--- src/rtl/seq_binary_to_bcd.sv ---
// Sequential double-dabble binary-to-BCD converter, one operand bit per clock.
// Digits above DIGITS are discarded; any bit lost off the top raises overflow.
module seq_binary_to_bcd #(
    parameter int WIDTH  = 8,
    parameter int DIGITS = 3
) (
    input  logic                  clk,
    input  logic                  rst_n,
    input  logic                  start,
    input  logic [WIDTH-1:0]      data,
    output logic                  busy,
    output logic                  done,
    output logic [4*DIGITS-1:0]   bcd,
    output logic                  overflow
);

    localparam int CW = $clog2(WIDTH + 1);
    localparam int BW = 4 * DIGITS;

    typedef enum logic {IDLE, SHIFT} state_t;

    state_t          state;
    logic [WIDTH-1:0] bin_reg;
    logic [BW-1:0]   work;
    logic            ovf_acc;
    logic [CW-1:0]   cnt;

    logic [BW-1:0]    adj;
    logic [BW-1:0]    next_work;
    logic [WIDTH-1:0] next_bin;
    logic             out_bit;

    always_comb begin
        adj = work;
        for (int i = 0; i < DIGITS; i++) begin
            if (work[4*i +: 4] >= 4'd5)
                adj[4*i +: 4] = work[4*i +: 4] + 4'd3;
        end
        next_work = {adj[BW-2:0], bin_reg[WIDTH-1]};
        next_bin  = {bin_reg[WIDTH-2:0], 1'b0};
        out_bit   = adj[BW-1];
    end

    always_ff @(posedge clk or negedge rst_n) begin
        if (!rst_n) begin
            state    <= IDLE;
            bin_reg  <= '0;
            work     <= '0;
            ovf_acc  <= 1'b0;
            cnt      <= '0;
            busy     <= 1'b0;
            done     <= 1'b0;
            bcd      <= '0;
            overflow <= 1'b0;
        end else begin
            done <= 1'b0;
            unique case (state)
                IDLE: begin
                    if (start) begin
                        bin_reg <= data;
                        work    <= '0;
                        ovf_acc <= 1'b0;
                        cnt     <= CW'(WIDTH);
                        busy    <= 1'b1;
                        state   <= SHIFT;
                    end
                end
                SHIFT: begin
                    work    <= next_work;
                    bin_reg <= next_bin;
                    ovf_acc <= ovf_acc | out_bit;
                    cnt     <= cnt - CW'(1);
                    // Final bit: publish the shifted value, not the stale one.
                    if (cnt == CW'(1)) begin
                        bcd      <= next_work;
                        overflow <= ovf_acc | out_bit;
                        done     <= 1'b1;
                        busy     <= 1'b0;
                        state    <= IDLE;
                    end
                end
            endcase
        end
    end

endmodule

--- config.mk ---
export PLATFORM = ihp-sg13g2
export DESIGN_NAME = seq_binary_to_bcd
export DESIGN_NICKNAME = d
export VERILOG_FILES = /design/src/rtl/seq_binary_to_bcd.sv
export SDC_FILE = /design/constraint.sdc
export NUM_CORES = 1
export LEC_CHECK = 0
export BUFFER_PORTS_ARGS = -buffer_cell sg13g2_buf_2
export CAP_MARGIN = 20
export CORE_UTILIZATION = 55
export CTS_CLUSTER_SIZE = 7
export DETAILED_ROUTE_END_ITERATION = 10
export PLACE_DENSITY_LB_ADDON = 0.15
export SLEW_MARGIN = 20
export SYNTH_ARGS = -nofsm -noshare
export SYNTH_HDL_FRONTEND = slang
export SYNTH_SLANG_ARGS = --single-unit
--- constraint.sdc ---
create_clock -name clk -period 1.9 [get_ports clk]
set_clock_uncertainty 0.2 [all_clocks]
set_input_delay 0.38 -clock clk [delete_from_list [all_inputs] [get_ports clk]]
set_output_delay 0.38 -clock clk [all_outputs]
set_load 0.005 [all_outputs]
# Yosys cells after proc, flatten, opt, wreduce, memory -nomap -nowiden
# Index checks and enable logic that the tools add are counted.
dict set report op_classes {
  addsub 4
  n_bitwise 2
  reduce_logical 2
  muxes 19
  n_lt_le_gt_ge 3
  n_eq_ne 3
}
# op count
set op_table {}
lappend op_table {{$pmux 12 s2} 1}
lappend op_table {{$mux 4} 4}
lappend op_table {{$pmux 8 s2} 1}
lappend op_table {{$add 4x2->4 const B} 3}
lappend op_table {{$ge 4x3->1 const B} 3}
lappend op_table {{$mux 12} 1}
lappend op_table {{$mux 8} 1}
lappend op_table {{$pmux 4 s2} 1}
lappend op_table {{$mux 1} 7}
lappend op_table {{$pmux 1 s2} 3}
lappend op_table {{$eq 4x1->1 const B} 1}
lappend op_table {{$reduce_and 2->1} 2}
lappend op_table {{$sub 4x1->4 const B} 1}
lappend op_table {{$ne 2x1->1 const B} 1}
lappend op_table {{$ne 2x2->1 const B} 1}
lappend op_table {{$not 1->1} 1}
lappend op_table {{$or 1x1->1} 1}
dict set report totals {
  out_inout_bits 15
  reg_bits 41
  input_bits 11
}

# Longest topological paths before layout
# Gate-level depths: netlist of run 1.
dict set report logic_depth {
  depth_word 4
  ltp_mapped 5
}

# Worst setup path before layout of run 1
# OpenSTA, ideal clock, no wires.
dict set report synth_path {
  path_kind {register to register}
  from {reg state}
  to {reg bcd[6]}
  t_arrival_ns 0.921
  slack_ns 0.657
  required_time_ns 1.578
  stages_incl_launch_ff 6
  cell_sequence {dfrbpq_1 > buf_8 > nand2_2 > nor4_2 > buf_8 > mux2_1}
}
dict set report synth_via {
  elab_chain_len 1
}
# item line
set synth_lines {}
lappend synth_lines {{start, declared} 22} ;# state_t state;
lappend synth_lines {{start signal, assigned} 46} ;# state <= IDLE;
lappend synth_lines {{start signal, assigned} 65} ;# state <= SHIFT;
lappend synth_lines {{start signal, assigned} 79} ;# state <= IDLE;
lappend synth_lines {{$reduce_and 2->1 (no line)} n/a}
lappend synth_lines {{end signal, assigned} 75} ;# bcd <= next_work;
lappend synth_lines {{end, declared} 13} ;# output logic [4*DIGITS-1:0] bcd,
# No other way between the ends.
# A chain may end at the register's enable or synchronous reset.

# Final worst setup path of run 1
dict set report layout_path {
  from {reg state}
  to {reg work[0]}
}
dict set report layout_via {
  elab_chain_len 2
}
# item line
set layout_lines {}
lappend layout_lines {{$not 1->1} n/a}
lappend layout_lines {{$pmux 12 s2 / $ne 2x2->1 (equally long branches)} n/a}
lappend layout_lines {{end signal, assigned} 69} ;# work <= next_work;
lappend layout_lines {{end, declared} 24} ;# logic [BW-1:0] work;
# Several ways; a longest one is shown, not always the timed one.

==> out/metrics.csv, run 1 <==
metric;value;unit
status;finished clean;
core-area;6440;um2
fin_crit;1400;ps
die_area;13600;um2
synth_cell_types;21;
drt_iter0_drc;102;
grt_pass1_wl;9250;um
clock_latency;230;ps
drt_first_pass_iters;4;
syn_to_final_growth;12.0;%
grt_antenna_before_repair;0;
worst_pin_slew;227;ps
syn-cell-area;3670;um2
n_fill_cell;329;
crit_path_frequent_cell;buf_1;
ys_ff_latch;41;
cts-htree-levels;3;
path_cells;buf_1 > buf_1 > buf_1 > buf_1 > nor3_1 > a21o_1;
cts_setup_buffers;0;
slew_headroom;0.909;
num_io_pins;26;
tns;0;ps
overflow;0;
instances_no_fill;243;
numPortBuffers;25;
cp_slowest_cell;buf_1;
clockBufferDepth;2;
drv_slew;0;
cts_hold_buffers;0;
crit_path_max_incr_delay;200;ps
fp.dieH;117;um
numCtsBuffers;9;
routabilityCongestion;0.492;
syn-num-nets;203;
crit_buf_inv;4;
antenna_left;0;
antennaDiodeCount;0;
cts_num_sinks;41;
fmaxAchievable;713;MHz
crit_start;state;
cts_tree;done;
holdPathStages;2;
cp_max_fo;8;
power_leakage;167;nW
die_w;117;um
grt_max_degree;9;
required;1820;ps
worstSetupStartpointType;flip-flop;
drc;0;
fin_crit_sh;0.739;
clkTransAtPathRegs;50;ps
initial_utilization;0.571;
post-place-cells;227;
hold_class;flip-flop to flip-flop;
via_per_inst;6.10;
avgRoutedWirePerCell;22.7;um
num_rows;21;
hold_viol_final;0;
synth_cells;192;
wl;5530;um
worstHoldStart;bin_reg[2];
yosysSeqAreaShare;0.547;
power_density;804;nW/um2
final_common_cell;dfrbpq_1;
synth-warning-count;1;
path_depth;6;
crit_family;buffers and inverters;
reg2reg_from;state;
critPathKind;flip-flop to flip-flop;
r2r_cells;6;
post_cts_resized;0;
grt_pass1_vias;1532;
crit_path_end_kind;flip-flop;
grt_use_total;0.0607;
setup_viol;0;
synth.avg_cell_area;19.1;um2
via_count;1482;
drv_fanout;0;
crit_arrival;1320;ps
ir_drop;0.00468;V
hpwl;4170;um
layout_common_cells;dfrbpq_1 (41), mux2_1 (27), buf_2 (27), nor2b_1 (22);
cap_violations;0;
num-nets-final;249;
root_buffer;buf_4;
tapCellCount;0;
rsz0062_at_grt;false;
drive_above_1_share;0.156;
kinds of logic after synthesis:
group | Yosys count | share of synthesized area
AO/OA/AOI/OAI | 42 | 0.115
XOR/XNOR | 4 | 0.0158
buffers and inverters | 16 | 0.0370
flip-flops | 41 | 0.547
multiplexers | 27 | 0.133
AND/OR/NAND/NOR | 62 | 0.152
synthesized netlist by cell type:
| master | count | share of area |
|---|---|---|
| dfrbpq_1 | 41 | 0.55 |
| mux2_1 | 27 | 0.13 |
| nor2b_1 | 22 | 0.054 |
| o21ai_1 | 17 | 0.042 |
| a21oi_1 | 12 | 0.030 |
| a21o_1 | 10 | 0.035 |
| nand2b_1 | 9 | 0.022 |
| nand2_1 | 8 | 0.016 |
| nor2_1 | 8 | 0.016 |
| buf_1 | 7 | 0.014 |
| inv_1 | 7 | 0.010 |
| or2_1 | 5 | 0.012 |
| nor3_1 | 4 | 0.0099 |
| a22oi_1 | 3 | 0.0089 |
| nand3b_1 | 3 | 0.010 |
| xnor2_1 | 3 | 0.012 |
| buf_8 | 2 | 0.013 |
| and2_1 | 1 | 0.0025 |
| nand2_2 | 1 | 0.0030 |
| nor4_2 | 1 | 0.0059 |
| xor2_1 | 1 | 0.0040 |
worst min-delay path, stage by stage (launching register included):
cell	delay, ps
dfrbpq_1	180
nand2_1	40
o21ai_1	40
per-layer routing:
layer | GRT usage | vias to the layer above | wire, um
Metal4 | 0 | 0 | 60
Metal2 | 0.159 | 687 | 3010
Metal1 | - | 781 | -
Metal3 | 0.0925 | 14 | 2460
Metal5 | 0 | - | 0
final cells by class:
class                           count  area, um2  area share
Clock buffer                        9        131      0.0318
Inverter                            7       38.1     0.00926
Multi-Input combinational cell    135       1530       0.372
Sequential cell                    41       2010       0.488
Timing Repair Buffer               44        368      0.0895
Clock inverter                      7       38.1     0.00926
power by group:
part,internal [W],switching (W)
Combinational,0.000609,0.000411
Sequential,0.00169,0.000204
Clock,0.000185,0.000202
final timing paths:
path / endpoint / slack [ps]
hold / removal: bin_reg[3] / 90
hold reg to reg: bin_reg[3] / 90
max in group asynchronous: bin_reg[7] / 920
min in group asynchronous: bin_reg[3] / 180
setup reg to reg: work[0] / 500
setup / recovery: work[0] / 500
per-stage QoR:
step | hold slack [ps] | util | worst slack, ps | power, W | instance area, um2
after floorplan | 65.6 | - | 657 | 0.00266 | 3670
after global placement | 77.6 | 0.613 | 548 | 0.00290 | 3940
after detailed placement | 79.6 | 0.613 | 509 | 0.00294 | 3940
after CTS | 93.8 | 0.639 | 488 | 0.00333 | 4110
after global routing | 110 | 0.639 | 387 | 0.00351 | 4110
final | 90.4 | 0.639 | 497 | 0.00331 | 4110
No activity file was read; power rests on OpenSTA's default activity.
==> run 2, diff against run 1 <==
- CORE_UTILIZATION: 55 -> 52
- clock period: 1.9 -> 1.2 ns (I/O delays scaled with it)
==> run 2 against run 1 <==
Against the previous run: global-route usage decreased by 0.091 points; critical path depth decreased by 2; sequential power increased by 58%; final cell count increased by 2.5%; cell area increased by 2.4%; non-clock buffer count increased by 6; flip-flop and latch count unchanged; routed wire length increased by 2.8%; clock power increased by 56%.
==> out/metrics.csv, run 2 (synthesis results as in run 1) <==
metric;value;unit;change
status;finished clean;;
crit_arrival;1000;ps;-320 ps
cts_tree;done;;
routabilityCongestion;0.476;;-3.2%
crit_path_end;bcd[8];;
clockBufferDepth;2;;unchanged
hold_viol_final;0;;unchanged
drt_first_pass_iters;4;;unchanged
cts_setup_buffers;0;;unchanged
grt_use_total;0.0598;;-0.000909
tns;0;ps;unchanged
ff2ff_setup_slack;110;ps;-380 ps
ir_drop;0.00952;V;+100%
drc;0;;unchanged
post-place-cells;232;;+2.2%
final_common_cell;dfrbpq_1;;
crit-reg2reg-capture;bcd[8];;
grt_pass1_wl;9320;um;+0.78%
numPortBuffers;25;;unchanged
instances_no_fill;249;;+2.5%
drt_iter0_drc;63;;-38%
cts-htree-levels;3;;unchanged
fin_crit;1090;ps;-317 ps
via_count;1476;;-0.40%
num_rows;21;;unchanged
power_density;1250;nW/um2;+56%
worst_pin_slew;228;ps;+0.155 ps
root_buffer;buf_4;;
layout_common_cells;dfrbpq_1 (41), buf_2 (30), mux2_1 (27), nor2b_1 (22), o21ai_1 (17);;
drv_slew;0;;unchanged
numCtsBuffers;9;;unchanged
antenna_left;0;;unchanged
drive_above_1_share;0.177;;+0.0203
die_w;119;um;+2.0%
via_per_inst;5.93;;-2.8%
rsz0062_at_grt;false;;
grt_antenna_before_repair;0;;unchanged
tapCellCount;0;;unchanged
hpwl;4330;um;+3.8%
power_leakage;178;nW;+6.3%
num-nets-final;255;;+2.4%
grt_pass1_vias;1573;;+2.7%
required;1110;ps;-710 ps
crit_path_end_kind;flip-flop;;
cp_max_fo;8;;unchanged
cap_violations;0;;unchanged
overflow;0;;unchanged
cts_num_sinks;41;;unchanged
hold_class;input port to flip-flop;;
syn_to_final_growth;14.6;%;
n_fill_cell;328;;-0.30%
drv_fanout;0;;unchanged
r2r_cells;4;;-2
wl;5690;um;+2.8%
crit_start;cnt[1];;
setup_viol;0;;unchanged
clkTransAtPathRegs;50;ps;about the same
num_io_pins;26;;unchanged
avgRoutedWirePerCell;22.8;um;+0.36%
reg2reg_from;cnt[1];;
grt_max_degree;9;;unchanged
initial_utilization;0.554;;-0.0164
critPathKind;flip-flop to flip-flop;;
core-area;6630;um2;+3.0%
slew_headroom;0.909;;about the same
antennaDiodeCount;0;;unchanged
worstSetupStartpointType;flip-flop;;
clock_latency;230;ps;about the same
fmaxAchievable;921;MHz;+29%
fp.dieH;119;um;+2.0%
fin_crit_sh;0.905;;+0.167
die_area;14200;um2;+4.0%
run 2: through the flow:
step / utilization / cell area, um2 / setup WS [ps] / total power [W] / hold slack, ps
after floorplan: - / 3670 / -43.4 / 0.00422 / 65.6
after CTS: 0.635 / 4210 / 64.7 / 0.00531 / 13.1
after detailed placement: 0.607 / 4020 / 84.4 / 0.00470 / 77.9
after global routing: 0.635 / 4210 / 22.6 / 0.00559 / 10.1
after global placement: 0.607 / 4020 / 137 / 0.00462 / 76.7
final: 0.635 / 4210 / 114 / 0.00528 / 18.6
run 2: per-layer routing:
metal   up-vias  wire (um)  track usage
Metal5        -          0            0
Metal4        0         86            0
Metal3       18       2480       0.0892
Metal2      658       3120        0.158
Metal1      800          -            -
run 2: report_power, final:
group / internal, W / total [W] / switching [W]
Clock: 0.000293 / 0.000602 / 0.000309
Combinational: 0.00100 / 0.00167 / 0.000665
Sequential: 0.00268 / 0.00301 / 0.000325
run 2: how the worst min path moves through the flow:
stage                from    endpoint  slack (ps)  cells past startpoint
2_1_floorplan  bin_reg[1]  bin_reg[2]          70                      2
5_1_grt           data[4]  bin_reg[4]          10                      3
4_1_cts           data[4]  bin_reg[4]          10                      3
3_5_place_dp   bin_reg[1]  bin_reg[2]          80                      2
3_3_place_gp   bin_reg[5]  bin_reg[6]          80                      2
6_report          data[4]  bin_reg[4]          20                      3
run 2: area by class of cell:
class / instances / area [um2] / share of cell area
multi-input cells: 135 / 1530 / 0.363
inverters: 7 / 38.1 / 0.00905
repair buffers: 50 / 466 / 0.111
clock inverters: 7 / 38.1 / 0.00905
flip-flops and latches: 41 / 2010 / 0.477
clock buffers: 9 / 131 / 0.0310
run 2: what timing repair did:
action,CTS,global route
gates resized for setup,0,2
hold buffers,1,0
setup endpoints to repair,0,2
hold endpoints to repair,1,0
run 2: worst max-delay path: stages (launching register included):
cell      delay [ps]
dfrbpq_1         220
nor4_2           160
buf_1            130
buf_8            100
mux2_1           150
==> run 3, diff against run 2 <==
- CORE_MARGIN: default -> 30
- REMOVE_ABC_BUFFERS: default -> 1
==> run 3 against run 2 <==
Against the previous run: combinational power hardly changed; die area rose by 46%; sequential power barely moved; flip-flop and latch count unchanged; largest cell class unchanged; worst setup slack improved by 7.9 ps; power fell by 0.63%; register-to-register slack hardly changed; critical path type unchanged; final cell count decreased by 0.80%; critical path depth did not move; hold slack worse by 3.1 ps; non-clock buffer count down 2; cell area shrank 0.26%.
==> out/metrics.csv, run 3 (synthesis results as in run 1) <==
metric;value;unit;change
cts_tree;done;;
num_rows;22;;+4.8%
num_io_pins;26;;unchanged
p_seq_frac;0.572;;+0.002
required;1120;ps;about the same
worst_pin_slew;211;ps;-16.7 ps
initial_utilization;0.529;;-0.0252
crit_path_end;work[0];;
numCtsBuffers;9;;unchanged
die_w;144;um;+21%
totalPowerFinal;0.00525;W;-0.63%
n_fill_cell;342;;+4.3%
instances_no_fill;247;;-0.80%
layout_common_cells;dfrbpq_1 (41), buf_2 (28), mux2_1 (27), nor2b_1 (22), o21ai_1 (17);;
cts_num_sinks;41;;unchanged
avgRoutedWirePerCell;23.9;um;+4.9%
status;finished clean;;
power_leakage;199;nW;+12%
overflow;0;;unchanged
syn_to_final_growth;14.3;%;
setup_viol;0;;unchanged
power_frac_comb;0.312;;-0.004
clockBufferDepth;2;;unchanged
ir_drop;0.0103;V;+8.2%
root_buffer;buf_4;;
power.switching;0.00128;W;-1.6%
cap_violations;0;;unchanged
worstSetupStartpointType;flip-flop;;
multi_input_area;1530;um2;unchanged
drv_slew;0;;unchanged
cts-htree-levels;3;;unchanged
clkPwrFrac;0.116;;+0.002
crit_start;state;;
fin_crit_sh;0.898;;-0.00661
cp_max_fo;8;;unchanged
hold_class;input port to flip-flop;;
setup_ws;122;ps;+7.94 ps
cell_internal_pwr;0.00397;W;-0.32%
wl;5910;um;+4.0%
grt_use_total;0.0399;;-0.0199
grt_max_degree;9;;unchanged
post-route-util;0.605;;-0.0304
drt_iter0_drc;72;;+14%
numPortBuffers;25;;unchanged
ff2ff_setup_slack;120;ps;about the same
crit_path_end_kind;flip-flop;;
drc;0;;unchanged
stdcell_area;4200;um2;-0.26%
crit-reg2reg-capture;work[0];;
placed_area;4020;um2;-0.18%
worstHoldStart;data[3];;
slew_headroom;0.916;;+0.00668
fin_crit;1080;ps;-7.94 ps
drt_first_pass_iters;4;;unchanged
drive_above_1_share;0.174;;-0.00262
fmaxAchievable;928;MHz;+0.74%
antenna_left;0;;unchanged
crit_arrival;1000;ps;about the same
drv_fanout;0;;unchanged
hpwl;4440;um;+2.6%
core-area;6950;um2;+4.8%
fp.dieH;144;um;+21%
r2r_cells;4;;unchanged
swShare;0.244;;-0.00232
via_count;1451;;-1.7%
power_density;1250;nW/um2;-0.37%
critPathKind;flip-flop to flip-flop;;
clock_latency;230;ps;about the same
tapCellCount;0;;unchanged
rsz0062_at_grt;false;;
num-nets-final;253;;-0.78%
routabilityCongestion;0.489;;+2.8%
clkTransAtPathRegs;50;ps;about the same
grt_antenna_before_repair;0;;unchanged
final_common_cell;dfrbpq_1;;
die_area;20800;um2;+46%
reg2reg_from;state;;
regArea;2010;um2;unchanged
via_per_inst;5.87;;-0.90%
grt_pass1_wl;9370;um;+0.46%
post-place-cells;230;;-0.86%
grt_pass1_vias;1503;;-4.5%
antennaDiodeCount;0;;unchanged
place_ws;124;ps;+39.2 ps
hold_viol_final;0;;unchanged
cts_setup_buffers;0;;unchanged
## run 3: what timing repair did
| action | in CTS | in global routing |
|---|---|---|
| gates resized for setup | 0 | 0 |
| hold buffers | 1 | 0 |
| endpoints found under the hold margin | 1 | 0 |
## run 3: how the worst min path moves through the flow
| stage | endpoint | slack (ps) | depth (start not counted) |
|---|---|---|---|
| 2_1_floorplan | bin_reg[2] | 70 | 2 |
| 3_3_place_gp | bin_reg[2] | 80 | 2 |
| 3_5_place_dp | bin_reg[5] | 90 | 2 |
| 4_1_cts | bin_reg[3] | 7 | 3 |
| 5_1_grt | bin_reg[6] | 4 | 3 |
| 6_report | bin_reg[3] | 20 | 3 |
## run 3: layer usage
| layer | global-route usage | wire length (um) |
|---|---|---|
| Metal2 | 0.0991 | 3220 |
| Metal3 | 0.0643 | 2630 |
| Metal4 | 0 | 59 |
| Metal5 | 0 | 0 |
## run 3: cell type report
class,count,share of cell area
flip-flops and latches,41,0.478
multi-input cells,135,0.364
repair buffers,48,0.108
clock buffers,9,0.0311
clock inverters,7,0.00907
inverters,7,0.00907
## run 3: stage by stage
| stage | setup TNS [ps] | hold WS (ps) |
|---|---|---|
| after floorplan | -9440 | 65.6 |
| after global placement | 0 | 76.4 |
| after detailed placement | 0 | 88.7 |
| after CTS | 0 | 6.54 |
| after global routing | 0 | 4.28 |
| final | 0 | 15.5 |
## run 3: worst max-delay path, stage by stage (launching register included)
cell,delay [ps]
dfrbpq_1,210
buf_1,180
buf_1,190
nor3_1,80
a21o_1,110
## run 3: power by group through the flow
| stage | Combinational (W) | Clock (W) | Sequential [W] |
|---|---|---|---|
| after floorplan | 0.00113 | 0 | 0.00302 |
| after global placement | 0.00163 | 0 | 0.00300 |
| after detailed placement | 0.00166 | 0 | 0.00303 |
| after CTS | 0.00167 | 0.000634 | 0.00300 |
| after global routing | 0.00180 | 0.000680 | 0.00306 |
| final | 0.00164 | 0.000607 | 0.00300 |
